===== src/rtl/input_port_pkg.sv =====
// Shared NoC parameters and types (package noc_params) used by the input port, its buffers and
// benches.
package noc_params;

    localparam int unsigned MESH_SIZE_X       = 4;
    localparam int unsigned MESH_SIZE_Y       = 4;
    localparam int unsigned VC_NUM            = 2;
    localparam int unsigned VC_SIZE           = $clog2(VC_NUM);
    localparam int unsigned DEST_ADDR_SIZE_X  = $clog2(MESH_SIZE_X);
    localparam int unsigned DEST_ADDR_SIZE_Y  = $clog2(MESH_SIZE_Y);
    localparam int unsigned FLIT_DATA_SIZE    = 16;
    localparam int unsigned HEAD_PAYLOAD_SIZE = FLIT_DATA_SIZE - DEST_ADDR_SIZE_X
                                                - DEST_ADDR_SIZE_Y;

    typedef enum logic [1:0] {HEAD, BODY, TAIL, HEAD_TAIL} flit_label_t;

    typedef enum logic [2:0] {LOCAL, NORTH, SOUTH, WEST, EAST} port_t;

    // Head flits carry {x_dest, y_dest, payload} in data; other flits carry raw data.
    typedef struct packed {
        flit_label_t               flit_label;
        logic [VC_SIZE-1:0]        vc_id;
        logic [FLIT_DATA_SIZE-1:0] data;
    } flit_t;

    // Encoded so that every legal state is one-hot or zero.
    typedef enum logic [1:0] {
        StIdle   = 2'b00,
        StVa     = 2'b01,
        StActive = 2'b10
    } vc_state_t;

    function automatic logic is_head(input flit_label_t label);
        return (label == HEAD) || (label == HEAD_TAIL);
    endfunction

    function automatic logic is_tail(input flit_label_t label);
        return (label == TAIL) || (label == HEAD_TAIL);
    endfunction

    function automatic logic [DEST_ADDR_SIZE_X-1:0] x_dest(input flit_t f);
        return f.data[FLIT_DATA_SIZE-1 -: DEST_ADDR_SIZE_X];
    endfunction

    function automatic logic [DEST_ADDR_SIZE_Y-1:0] y_dest(input flit_t f);
        return f.data[HEAD_PAYLOAD_SIZE +: DEST_ADDR_SIZE_Y];
    endfunction

endpackage


===== src/rtl/input_port_buffer.sv =====
// input_buffer: one virtual channel's flit FIFO plus its IDLE/VA/ACTIVE packet state machine.
// Optional checks are compiled in with INPUT_PORT_ASSERTIONS_EN.
module input_buffer
    import noc_params::*;
#(
    parameter int unsigned BUFFER_SIZE    = 8,
    parameter int unsigned PIPELINE_DEPTH = 5
) (
    input  logic               clk,
    input  logic               rst,
    input  flit_t              data_i,
    input  logic               write_i,
    input  logic               read_i,
    input  logic [VC_SIZE-1:0] vc_new_i,
    input  logic               vc_valid_i,
    output flit_t              flit_o,
    output logic [VC_SIZE-1:0] vc_new_o,
    output logic               head_wr_o,
    output logic               on_off_o,
    output logic               vc_allocatable_o,
    output logic               vc_request_o,
    output logic               is_full_o,
    output logic               is_empty_o
);

    localparam int unsigned PtrW     = (BUFFER_SIZE > 1) ? $clog2(BUFFER_SIZE) : 1;
    localparam int unsigned CntW     = $clog2(BUFFER_SIZE + 1);
    localparam int unsigned OnOffThr = (BUFFER_SIZE > PIPELINE_DEPTH) ?
                                       (BUFFER_SIZE - PIPELINE_DEPTH) : 0;

    flit_t              mem_q [BUFFER_SIZE];
    logic [PtrW-1:0]    wr_ptr_q, wr_ptr_d, rd_ptr_q, rd_ptr_d;
    logic [CntW-1:0]    count_q, count_d;
    vc_state_t          state_q, state_d;
    logic [VC_SIZE-1:0] vc_new_q, vc_new_d;
    logic               wr_legal, wr_en, rd_en;
    flit_t              front;

    assign is_full_o        = (count_q == CntW'(BUFFER_SIZE));
    assign is_empty_o       = (count_q == '0);
    assign on_off_o         = (count_q <= CntW'(OnOffThr));
    assign vc_request_o     = (state_q == StVa);
    assign vc_allocatable_o = (state_q == StIdle);
    assign vc_new_o         = vc_new_q;

    assign front  = mem_q[rd_ptr_q];
    assign flit_o = is_empty_o ? '0 : front;

    // Heads open a packet only from IDLE; body/tail only continue an open packet.
    assign wr_legal  = is_head(data_i.flit_label) ? (state_q == StIdle) : (state_q != StIdle);
    assign wr_en     = write_i && wr_legal && !is_full_o;
    assign rd_en     = read_i && (state_q == StActive) && !is_empty_o;
    assign head_wr_o = wr_en && is_head(data_i.flit_label);

    always_comb begin
        wr_ptr_d = wr_ptr_q;
        rd_ptr_d = rd_ptr_q;
        count_d  = count_q;
        if (wr_en) begin
            wr_ptr_d = (wr_ptr_q == PtrW'(BUFFER_SIZE - 1)) ? '0 : wr_ptr_q + PtrW'(1);
        end
        if (rd_en) begin
            rd_ptr_d = (rd_ptr_q == PtrW'(BUFFER_SIZE - 1)) ? '0 : rd_ptr_q + PtrW'(1);
        end
        if (wr_en && !rd_en) begin
            count_d = count_q + CntW'(1);
        end else if (rd_en && !wr_en) begin
            count_d = count_q - CntW'(1);
        end
    end

    always_comb begin
        state_d  = state_q;
        vc_new_d = vc_new_q;
        unique case (state_q)
            StIdle: begin
                if (wr_en) begin
                    state_d = StVa;
                end
            end
            StVa: begin
                if (vc_valid_i) begin
                    state_d  = StActive;
                    vc_new_d = vc_new_i;
                end
            end
            StActive: begin
                if (rd_en && is_tail(front.flit_label)) begin
                    state_d  = StIdle;
                    vc_new_d = '0;
                end
            end
            default: begin
                state_d  = StIdle;
                vc_new_d = '0;
            end
        endcase
    end

    always_ff @(posedge clk or posedge rst) begin
        if (rst) begin
            wr_ptr_q <= '0;
            rd_ptr_q <= '0;
            count_q  <= '0;
            state_q  <= StIdle;
            vc_new_q <= '0;
        end else begin
            wr_ptr_q <= wr_ptr_d;
            rd_ptr_q <= rd_ptr_d;
            count_q  <= count_d;
            state_q  <= state_d;
            vc_new_q <= vc_new_d;
        end
    end

    // Storage needs no reset: the empty flag masks stale contents.
    always_ff @(posedge clk) begin
        if (wr_en) begin
            mem_q[wr_ptr_q] <= data_i;
        end
    end

`ifdef INPUT_PORT_ASSERTIONS_EN
    a_no_full_write: assert property (@(posedge clk) disable iff (rst)
        !(wr_en && (count_q == CntW'(BUFFER_SIZE))));
    a_no_empty_pop: assert property (@(posedge clk) disable iff (rst)
        !(rd_en && (count_q == '0)));
    a_state_onehot0: assert property (@(posedge clk) disable iff (rst)
        $onehot0(state_q));
    a_request_not_empty: assert property (@(posedge clk) disable iff (rst)
        vc_request_o |-> !is_empty_o);
`else
    // Checks compiled out; datapath and control are unchanged.
`endif

endmodule


===== src/rtl/input_port.sv =====
// input_port: VC_NUM input_buffer instances, XY route latch per VC and the switch-side output mux.
// Define INPUT_PORT_ASSERTIONS_EN to compile in the buffer protocol checks.
module input_port
    import noc_params::*;
#(
    parameter int unsigned BUFFER_SIZE    = 8,
    parameter int unsigned PIPELINE_DEPTH = 5,
    parameter int unsigned X_CURRENT      = MESH_SIZE_X / 2,
    parameter int unsigned Y_CURRENT      = MESH_SIZE_Y / 2
) (
    input  logic                            clk,
    input  logic                            rst,
    input  flit_t                           data_i,
    input  logic                            valid_flit_i,
    input  logic [VC_SIZE-1:0]              vc_sel_i,
    input  logic                            valid_sel_i,
    input  logic [VC_NUM-1:0][VC_SIZE-1:0]  vc_new_i,
    input  logic [VC_NUM-1:0]               vc_valid_i,
    output flit_t                           flit_o,
    output logic [VC_NUM-1:0]               on_off_o,
    output logic [VC_NUM-1:0]               vc_allocatable_o,
    output logic [VC_NUM-1:0]               vc_request_o,
    output logic [VC_NUM-1:0]               is_full_o,
    output logic [VC_NUM-1:0]               is_empty_o,
    output port_t [VC_NUM-1:0]              out_port_o
);

    flit_t              buf_flit   [VC_NUM];
    logic [VC_SIZE-1:0] buf_vc_new [VC_NUM];
    logic [VC_NUM-1:0]  head_wr;
    logic [VC_NUM-1:0]  wr_sel, rd_sel;

    function automatic port_t route(input flit_t f);
        logic [31:0] xd, yd;
        xd = 32'(x_dest(f));
        yd = 32'(y_dest(f));
        if (xd > X_CURRENT) return EAST;
        if (xd < X_CURRENT) return WEST;
        if (yd > Y_CURRENT) return SOUTH;
        if (yd < Y_CURRENT) return NORTH;
        return LOCAL;
    endfunction

    for (genvar v = 0; v < VC_NUM; v++) begin : g_vc
        port_t out_port_q;

        assign wr_sel[v] = valid_flit_i && (data_i.vc_id == VC_SIZE'(v));
        assign rd_sel[v] = valid_sel_i && (vc_sel_i == VC_SIZE'(v));

        input_buffer #(
            .BUFFER_SIZE    (BUFFER_SIZE),
            .PIPELINE_DEPTH (PIPELINE_DEPTH)
        ) u_buf (
            .clk              (clk),
            .rst              (rst),
            .data_i           (data_i),
            .write_i          (wr_sel[v]),
            .read_i           (rd_sel[v]),
            .vc_new_i         (vc_new_i[v]),
            .vc_valid_i       (vc_valid_i[v]),
            .flit_o           (buf_flit[v]),
            .vc_new_o         (buf_vc_new[v]),
            .head_wr_o        (head_wr[v]),
            .on_off_o         (on_off_o[v]),
            .vc_allocatable_o (vc_allocatable_o[v]),
            .vc_request_o     (vc_request_o[v]),
            .is_full_o        (is_full_o[v]),
            .is_empty_o       (is_empty_o[v])
        );

        // Route is held for the whole packet; only an accepted head updates it.
        always_ff @(posedge clk or posedge rst) begin
            if (rst) begin
                out_port_q <= LOCAL;
            end else if (head_wr[v]) begin
                out_port_q <= route(data_i);
            end
        end

        assign out_port_o[v] = out_port_q;
    end

    always_comb begin
        flit_o = '0;
        for (int unsigned v = 0; v < VC_NUM; v++) begin
            if ((vc_sel_i == VC_SIZE'(v)) && !is_empty_o[v]) begin
                flit_o       = buf_flit[v];
                flit_o.vc_id = buf_vc_new[v];
            end
        end
    end

endmodule


===== config.mk =====
export PLATFORM = asap7
export DESIGN_NAME = input_port
export DESIGN_NICKNAME = d
export VERILOG_FILES = /design/src/rtl/input_port_pkg.sv /design/src/rtl/input_port_buffer.sv /design/src/rtl/input_port.sv
export SDC_FILE = /design/constraint.sdc
export NUM_CORES = 1
export LEC_CHECK = 0
export ABC_AREA = 1
export BUFFER_PORTS_ARGS = -buffer_cell BUFx3_ASAP7_75t_R
export CAP_MARGIN = 20
export CORE_ASPECT_RATIO = 1.75
export CORE_UTILIZATION = 50
export CORNER = TC
export CTS_BUF_LIST = BUFx16f_ASAP7_75t_R
export DETAILED_ROUTE_END_ITERATION = 8
export GPL_TIMING_DRIVEN = 1
export PLACE_DENSITY_LB_ADDON = 0.1
export REMOVE_ABC_BUFFERS = 1
export SYNTH_ARGS = -nofsm -noshare
export SYNTH_HDL_FRONTEND = slang
export SYNTH_SLANG_ARGS = --single-unit

===== constraint.sdc =====
# times in ps, capacitances in fF
create_clock -name clk -period 630 [get_ports clk]
set_input_delay 31.5 -clock clk [delete_from_list [all_inputs] [get_ports clk]]
set_output_delay 31.5 -clock clk [all_outputs]
set_load 0.5 [all_outputs]

Yosys cells after proc, flatten, opt, wreduce, memory -nomap -nowiden
Memories as Yosys holds them, arrays and structs flattened.
Cells that the tools add are included.
{"block": "classes", "add_sub_neg": 8, "mux": 68, "reduce_logical": 46, "order_cmp": 6, "bitwise_logic": 4, "eq_ne": 21}
{"op": "$mux W19", "count": 4}
{"op": "$mux W3", "count": 16}
{"op": "$mux W1", "count": 34}
{"op": "$logic_and A1 B1 Y1", "count": 22}
{"op": "$mux W4", "count": 4}
{"op": "$eq A2 B2 Y1 const B", "count": 7}
{"op": "$add A3 B1 Y3 const B", "count": 4}
{"op": "$eq A3 B3 Y1 const B", "count": 4}
{"op": "$mux W2", "count": 6}
{"op": "$ne A2 B2 Y1 const B", "count": 6}
{"op": "$pmux W2 S3", "count": 2}
{"op": "$reduce_and A3 Y1", "count": 4}
{"op": "$add A4 B1 Y4 const B", "count": 2}
{"op": "$eq A4 B4 Y1 const B", "count": 2}
{"op": "$le A4 B2 Y1 const B", "count": 2}
{"op": "$logic_not A1 Y1", "count": 8}
{"op": "$logic_not A4 Y1", "count": 2}
{"op": "$reduce_bool A2 Y1", "count": 4}
{"op": "$sub A4 B1 Y4 const B", "count": 2}
{"op": "$logic_not A2 Y1", "count": 3}
{"op": "$pmux W1 S3", "count": 2}
{"op": "$eq A2 B1 Y1 const B", "count": 2}
{"op": "$gt A2 B2 Y1 const B", "count": 2}
{"op": "$lt A2 B2 Y1 const B", "count": 2}
{"op": "2 further kinds", "count": 7}
{"block": "totals", "n_memories": 2, "mem_bits_rw": 304, "elab_cells": 167, "out_inout_bits": 35, "input_bits": 28, "ff_bits": 32}
{"memory": "g_vc[0].u_buf.mem_q", "words": 8, "word_bits": 19, "read_ports": 1, "rd_ports_with_merged_regs": 0, "wr": 1, "line": "input_port_buffer.sv:31", "rtl": "flit_t mem_q [BUFFER_SIZE];"}
{"memory": "g_vc[1].u_buf.mem_q", "words": 8, "word_bits": 19, "read_ports": 1, "rd_ports_with_merged_regs": 0, "wr": 1, "line": "input_port_buffer.sv:31"}

Depth between registers and ports, before layout
Gate-level depths: netlist of the first run.
{"block": "logic_depth", "depth_word": 20, "mapped_depth": 13, "mapped_depth_nobuf": 12}

Hierarchy
Synthesis of the first run repeated with hierarchy kept, for this count alone.
{"block": "unflattened", "cells_unflattened": 2041, "hier_area_um2": 259.057}
{"module": "input_buffer (g_vc[1].u_buf)", "cells_per_inst": 1042, "instances": 1, "seq_area_each_um2": 49.251, "area_each_um2": 130.272}
{"module": "input_buffer (g_vc[0].u_buf)", "cells_per_inst": 935, "instances": 1, "seq_area_each_um2": 49.251, "area_each_um2": 120.766}
{"module": "input_port", "cells_per_inst": 64, "instances": 1, "seq_area_each_um2": 2.274, "area_each_um2": 8.019}

Least setup slack after synthesis of the first run
Ideal clock, no wire load.
{"block": "synth_path", "path_type": "reg2reg", "from": "register g_vc[1].u_buf.count_q[0]", "to": "register g_vc[1].u_buf.count_q[2]", "setup_slack_ps": 266.8, "stages_incl_launch_ff": 12, "t_arrival_ps": 340.1, "period_less_slack_ps": 363.2, "n_path_buf": 0, "required_time_ps": 606.8, "setup_ps": 23.2, "path_cell_list": "DFFASRHQNx1 -> NAND2x1 -> INVx1 -> NAND2x1 -> NAND3x1 -> NAND2x1 -> INVx1 -> FAx1 -> INVx1 -> AOI21x1 -> NOR3x1 -> NOR2x1"}
{"block": "synth_between", "elab_chain_len": 6, "elab_cells_between_ends": 15, "cone_classes": "add/sub: 2; eq/ne: 1; mux: 2; reduce/logical: 10"}
{"item": "start, declared", "line": "input_port_buffer.sv:33", "rtl": "logic [CntW-1:0] count_q, count_d;"}
{"item": "start signal, assigned", "line": "input_port_buffer.sv:110", "rtl": "count_q <= count_d;"}
{"item": "branches (longest 6 deep; another with $sub A4 B1 Y4)"}
Several ways; the timed one is not identified. The select of a mux whose other input is x is not followed.
A chain may end at the register's enable or synchronous reset.

==> summary.txt, run 1 <==
status = complete, no violations
Ys Warns = 1
maximum VDD drop = 0.004913 V
Longest Clk Path Bufs = 3
maxcap violations = 0
antenna violation net count after detailed routing = 0
Mapped Area = 234.1 µm²
CP endpoint kind = output pin
CTS Buf Count = 17
H-tree levels = 1
Worst-Margin Slew = 266.6 ps
max-slew violations = 0
Main synth FF type = DFFHQNx1
Final GP Congestion = 0.5482
crit start category = register
GRT Total Usage = 10.91%
M2 wire length = 1853 µm
unrepaired setup endpoints after global routing = false
Setup CP Type = reg2out
n_diodes = 0
CTS tree = done
Port-buffer cells = 62
Worst Path Required = 599 ps
clock sinks = 320
vias in the first global route = 13.74k
#FFs+latches synth = 320
# setup viols final = 0
most common cell after layout, fill and taps aside = INVx1
register area share after synthesis = 41.05%
minimum clock period = 492.6 ps
clk root buf = BUFx16f
Slew headroom = 16.67%
clk slew on worst S/H paths = 17 ps
share of cells above drive strength 1 = 16.55%
Hold Path Class = in2reg
commonest cells after routing, fill and taps aside = INVx1 (312), DFFHQNx1 (288), AO21x1 (222)
M4 wire len = 322 µm
internal power = 1.799 mW
Die W = 18.36 µm
Clock Latency Late Sink = 73 ps
vias per inst = 7.199
initial core utilization = 50.64%
syn avg cell area = 0.1263 µm²
final WL = 5114 µm
Post-DP HPWL = 3323 µm
Detailed Routing Iterations Pass 1 = 4
Seq pwr share = 40.4%
hold_ws = 4.767 ps
combinational power share = 45.4%
Final #Nets = 1,923
Iter 0 DRT Violations = 279
Clk pwr share = 14.1%
CTS resizes = 0
Setup Skew = 8.509 ps
fmax = 2030 MHz
die area = 562.3 µm²
Sw Share = 37.27%
filler cell count = 2,478
Congestion Overflow GR = 0
CP peak stage delay = 125 ps
static leakage = 200.1 nW
Sw Pwr = 1.069 mW
count of final hold-check violations = 0
num ports = 63
Cell variety after synth = 34
Cells after Synth = 1,854
Top Metal Used = M5
die span in y = 30.63 µm
Vias = 15.21k
PwrDens = 11,650 nW/µm²
DRC = 0
CP cell instances = NOR2x1 -> BUFx3 -> AO21x1 -> AO21x1 -> OAI21x1 -> OAI22x1 -> BUFx3
largest net degree at the start of global routing = 42
first-pass GRT wire length = 7710 µm
Core Box Area = 462.3 µm²
CP Max Fanout = 18
WL M3 = 2862 µm
area grow syn2layout = 5.175%
FFs w/ async S/R, synth = 10.00%
slowest stage cell, crit path = DFFASRHQNx1
setup TNS = 0 ps
drt wl/cell = 2.420 µm
std cell rows = 105
crit path DAT = 461 ps
crit share post-route = 78.19%
## registers in the layout, indices dropped and copies added, names as in the netlist
| name | count |
|---|---|
| g_vc.u_buf.mem_q | 288 |
| g_vc.u_buf.count_q | 8 |
| g_vc.out_port_q | 6 |
| g_vc.u_buf.rd_ptr_q | 6 |
| g_vc.u_buf.wr_ptr_q | 6 |
| g_vc.u_buf.state_q | 4 |
| g_vc.u_buf.vc_new_o | 2 |
## power by group through the flow
stage / logic (mW) / registers [mW] / clock network (mW)
after global placement: 1.29 / 1.18 / 0
after global routing: 1.37 / 1.17 / 0.424
after detailed placement: 1.30 / 1.19 / 0
after CTS: 1.31 / 1.16 / 0.409
after floorplan: 1.03 / 1.21 / 0
final: 1.30 / 1.16 / 0.405
## kinds of logic (layout without fill, tap and decap cells)
| group | after synthesis | in the layout | synth area share, % |
|---|---|---|---|
| other | 1 | 32 | 0.01868 |
| and+or+nand+nor | 429 | 429 | 16.84 |
| xor gates and xnor gates | 15 | 15 | 1.027 |
| AOI/OAI and AO/OA | 648 | 648 | 30.19 |
| DFF | 320 | 320 | 41.05 |
| adders and majority gates | 2 | 2 | 0.1744 |
| buffers and inverters | 439 | 457 | 10.70 |
## critical path: cells and delay by family (launching register included)
family,cells,cell delay (ps)
compound gates,4,92
flops,1,125
buf+inv,2,78
simple gates,1,82
## per-stage QoR
step	utilization [%]	instance area (µm²)	setup slack [ps]	total power [mW]	cells
after floorplan	-	224.2	32.14	2.234	1760
after global placement	51.46	237.9	203.0	2.475	2056
after detailed placement	51.46	237.9	198.7	2.484	2056
after CTS	53.23	246.1	135.9	2.880	2112
after global routing	53.26	246.3	118.8	2.968	2113
final	53.26	246.3	137.4	2.868	2113
## synthesized netlist by cell type (16+ instances only)
cell type,count,area (µm²)
AO21x1,222,19.42
AND2x2,16,1.400
BUFx3,16,1.400
DFFHQNx1,288,83.98
NAND2x1,197,17.23
AOI211x1,16,2.799
OAI22x1,18,2.624
DFFASRHQNx1,32,12.13
NOR2x1,170,14.87
OAI21x1,210,24.49
AOI21x1,27,3.149
AOI221x1,16,3.266
INVx1,311,13.60
AO221x1,16,2.333
BUFx2,95,6.926
OA21x2,121,12.35
## layer usage
| layer | vias up | track usage (%) |
|---|---|---|
| M5 | 0 | 1.609 |
| M7 | - | 0 |
| M6 | 0 | 0 |
| M3 | 587 | 26.02 |
| M2 | 8628 | 22.98 |
| M1 | 5950 | - |
| M4 | 47 | 1.504 |
## timing repair
| item | in CTS | in global routing |
|---|---|---|
| hold buffers | 27 | 0 |
| setup buffers | 0 | 0 |
| hold endpoints to repair | 66 | 0 |
## path summary, 6_finish.rpt
path | slack, ps | end | from | depth (start not counted)
setup / recovery | 137 | flit_o[8] | g_vc[0].u_buf.rd_ptr_q[1]$_DFFE_PP0P_ | 7
hold / removal | 5 | g_vc[0].u_buf.mem_q[1][11]$_DFFE_PP_ | data_i[11] | 3
setup reg to reg | 184 | g_vc[1].u_buf.mem_q[5][3]$_DFFE_PP_ | g_vc[1].u_buf.count_q[1]$_DFFE_PP0P_ | 9
hold reg to reg | 53 | g_vc[1].u_buf.mem_q[0][9]$_DFFE_PP_ | g_vc[1].u_buf.mem_q[0][9]$_DFFE_PP_ | 1
max in group asynchronous | 582 | g_vc[1].u_buf.rd_ptr_q[2]$_DFFE_PP0P_ | rst | 4
min in group asynchronous | 9 | g_vc[0].u_buf.count_q[3]$_DFFE_PP0P_ | rst | 4
## area by class of cell
cell class | instances | area (µm²) | share of cell area, %
Tie cell | 32 | 1.400 | 0.5684
Sequential cell | 320 | 96.11 | 39.03
Tap cell | 210 | 6.124 | 2.487
Inverter | 314 | 13.81 | 5.607
Timing Repair Buffer | 114 | 9.637 | 3.914
Clock inverter | 12 | 0.7873 | 0.3197
Multi-Input combinational cell | 1094 | 112.9 | 45.86
Clock buffer | 17 | 5.453 | 2.214
No activity file was read; power rests on OpenSTA's default activity.
==> run 2, diff against run 1 <==
--- a/config.mk
+++ b/config.mk
@@ -5,7 +5,7 @@
 export SDC_FILE = /design/constraint.sdc
 export NUM_CORES = 1
 export LEC_CHECK = 0
-export ABC_AREA = 1
+export ABC_AREA = 0
 export BUFFER_PORTS_ARGS = -buffer_cell BUFx3_ASAP7_75t_R
 export CAP_MARGIN = 20
 export CORE_ASPECT_RATIO = 1.75
==> constraint.sdc (replaced) <==
# times in ps, capacitances in fF
create_clock -name clk -period 400 [get_ports clk]
set_input_delay 20 -clock clk [delete_from_list [all_inputs] [get_ports clk]]
set_output_delay 20 -clock clk [all_outputs]
set_load 0.5 [all_outputs]
==> summary.txt, run 2 <==
first-pass GRT wire length = 7191 µm
clk slew on worst S/H paths = 21 ps
Largest register FFs = 288
static leakage = 199.2 nW
Setup CP Type = reg2out
area share of the largest cell type after synthesis = 36.77%
max-slew violations = 0
CTS tree = done
CP Max Fanout = 82
DRC = 0
# setup viols final = 0
vias in the first global route = 13.37k
commonest cells in the synthesized netlist = NAND2x1 (395), DFFHQNx1 (288), OA21x2 (238)
Cell variety after synth = 35
Mapped Area = 228.4 µm²
commonest cells after routing, fill and taps aside = NAND2x1 (395), DFFHQNx1 (288), OA21x2 (238)
Top Registers = g_vc.u_buf.mem_q: 288 flops, g_vc.u_buf.count_q: 8 flops
share of cells above drive strength 1 = 34.38%
Cells after Synth = 1,754
FFs w/ async S/R, synth = 10.00%
top cell type by total area after synthesis = DFFHQNx1
initial core utilization = 50.55%
most frequent cell after synthesis = NAND2x1
Die W = 18.16 µm
clk root buf = BUFx16f
Hold Path Class = in2reg
CTS Buf Count = 18
Core Box Area = 451.9 µm²
Setup Skew = 8.393 ps
crit share post-route = 99.42%
Final GP Congestion = 0.5380
largest net degree at the start of global routing = 83
Post-DP HPWL = 2714 µm
minimum clock period = 397.7 ps
Worst-Margin Slew = 185.4 ps
syn avg cell area = 0.1302 µm²
crit start category = register
Iter 0 DRT Violations = 343
register area share after synthesis = 42.08%
Vias = 14.92k
hold_ws = 2.760 ps
Power Total = 4.931 mW
top post-synthesis cells by area = DFFHQNx1 (37%), NAND2x1 (15%), OA21x2 (11%)
PwrDens = 20,450 nW/µm²
maxcap violations = 0
die area = 549.6 µm²
status = complete, no violations
antenna violation net count after detailed routing = 0
clock sinks = 320
std cell rows = 104
GRT Total Usage = 10.24%
final WL = 4715 µm
Ys Warns = 1
Biggest register = g_vc.u_buf.mem_q
maximum VDD drop = 0.01219 V
crit path DAT = 378 ps
Main synth FF type = DFFHQNx1
die span in y = 30.27 µm
drt wl/cell = 2.331 µm
count of final hold-check violations = 0
Worst Path Required = 380 ps
filler cell count = 2,366
Slew headroom = 42.06%
#FFs+latches synth = 320
Longest Clk Path Bufs = 3
Clock Latency Late Sink = 73 ps
Final #Nets = 1,835
Congestion Overflow GR = 0
vias per inst = 7.377
CP endpoint kind = output pin
num ports = 63
worst setup margin = 2.306 ps
post-placement setup slack = 57.77 ps
area grow syn2layout = 5.560%
Detailed Routing Iterations Pass 1 = 3
fmax = 2514 MHz
final design utilization = 53.36%
unrepaired setup endpoints after global routing = false
Port-buffer cells = 62
H-tree levels = 1
n_diodes = 0
most common cell after layout, fill and taps aside = NAND2x1
## run 2: changes by cell type after synthesis, moves of 75 or more
cell     previous run  this run
OAI21x1           210         3
NAND2x1           197       395
AO21x1            222        62
OA211x2             0       145
INVx1             311       182
OA21x2            121       238
NOR2x1            170        61
OR3x1               2        77
## run 2: repair_timing
item                                    4_1_cts  5_1_grt
resized for setup                             1        2
endpoints found under the setup margin        4        4
endpoints found under the hold margin       310        0
setup buffers                                 0        7
hold buffers                                 56        0
pin swaps                                     0        2
cloned                                        0        1
## run 2: metrics by stage
step	cell area, µm²	std cells	setup TNS, ps
CTS	240.3	2015	0
global route	241.1	2023	0
floorplan	212.6	1621	-7182
global placement	228.8	1929	0
finish	241.1	2023	0
detailed placement	228.8	1929	0
## run 2: path summary, 6_finish.rpt
path / from / to / slack, ps / cells past startpoint
min in group asynchronous: rst / g_vc[1].u_buf.count_q[1]$_DFFE_PP0P_ / 16 / 5
setup reg to reg: g_vc[0].u_buf.count_q[1]$_DFFE_PP0P_ / g_vc[0].u_buf.count_q[2]$_DFFE_PP0P_ / 56 / 7
max in group asynchronous: rst / g_vc[0].u_buf.rd_ptr_q[2]$_DFFE_PP0P_ / 350 / 5
hold reg to reg: g_vc[1].out_port_q[1]$_DFFE_PP0P_ / g_vc[1].out_port_q[1]$_DFFE_PP0P_ / 58 / 1
setup / recovery: g_vc[1].u_buf.rd_ptr_q[0]$_DFFE_PP0P_ / flit_o[4] / 2 / 5
hold / removal: data_i[10] / g_vc[0].u_buf.mem_q[5][10]$_DFFE_PP_ / 3 / 3
## run 2: worst max-delay path: stages (launching register included)
cell,delay [ps]
DFFASRHQNx1,73
BUFx10,40
OA211x2,56
OR3x1,32
AO33x2,44
BUFx3,19
## run 2: logic make-up (layout without fill, tap and decap cells)
logic type               after synthesis  count (layout)  synth area share (%)
AO/OA/AOI/OAI                        482             482                 22.69
XOR/XNOR                              19              19                 1.353
adder cells (fa/ha/maj)                2               2                0.1787
buffers and inverters                346             376                 10.98
flip-flops                           320             320                 42.08
other                                  1              32               0.01915
AND/OR/NAND/NOR                      584             584                 22.70
## run 2: report_power, final
group          internal (mW)  switching (mW)  total, mW
Clock                  0.354           0.340      0.695
Combinational           1.25           0.911       2.16
Sequential              1.73           0.342       2.07
Total                   3.34            1.59       4.93
## run 2: layout make-up
class / count / area, µm² / share of cell area [%]
multi-input cells: 1087 / 107.2 / 44.48
flip-flops and latches: 320 / 96.11 / 39.86
repair buffers: 164 / 14.97 / 6.210
inverters: 182 / 7.961 / 3.302
clock buffers: 20 / 6.415 / 2.661
well taps: 208 / 6.065 / 2.516
tie cells: 32 / 1.400 / 0.5805
clock inverters: 10 / 0.9477 / 0.3931
## run 2: layer usage
metal | track usage (%) | wire length, µm
M7 | 0 | 0
M6 | 0 | 0
M5 | 1.361 | 59
M4 | 1.309 | 283
M3 | 23.54 | 2557
M2 | 22.86 | 1814
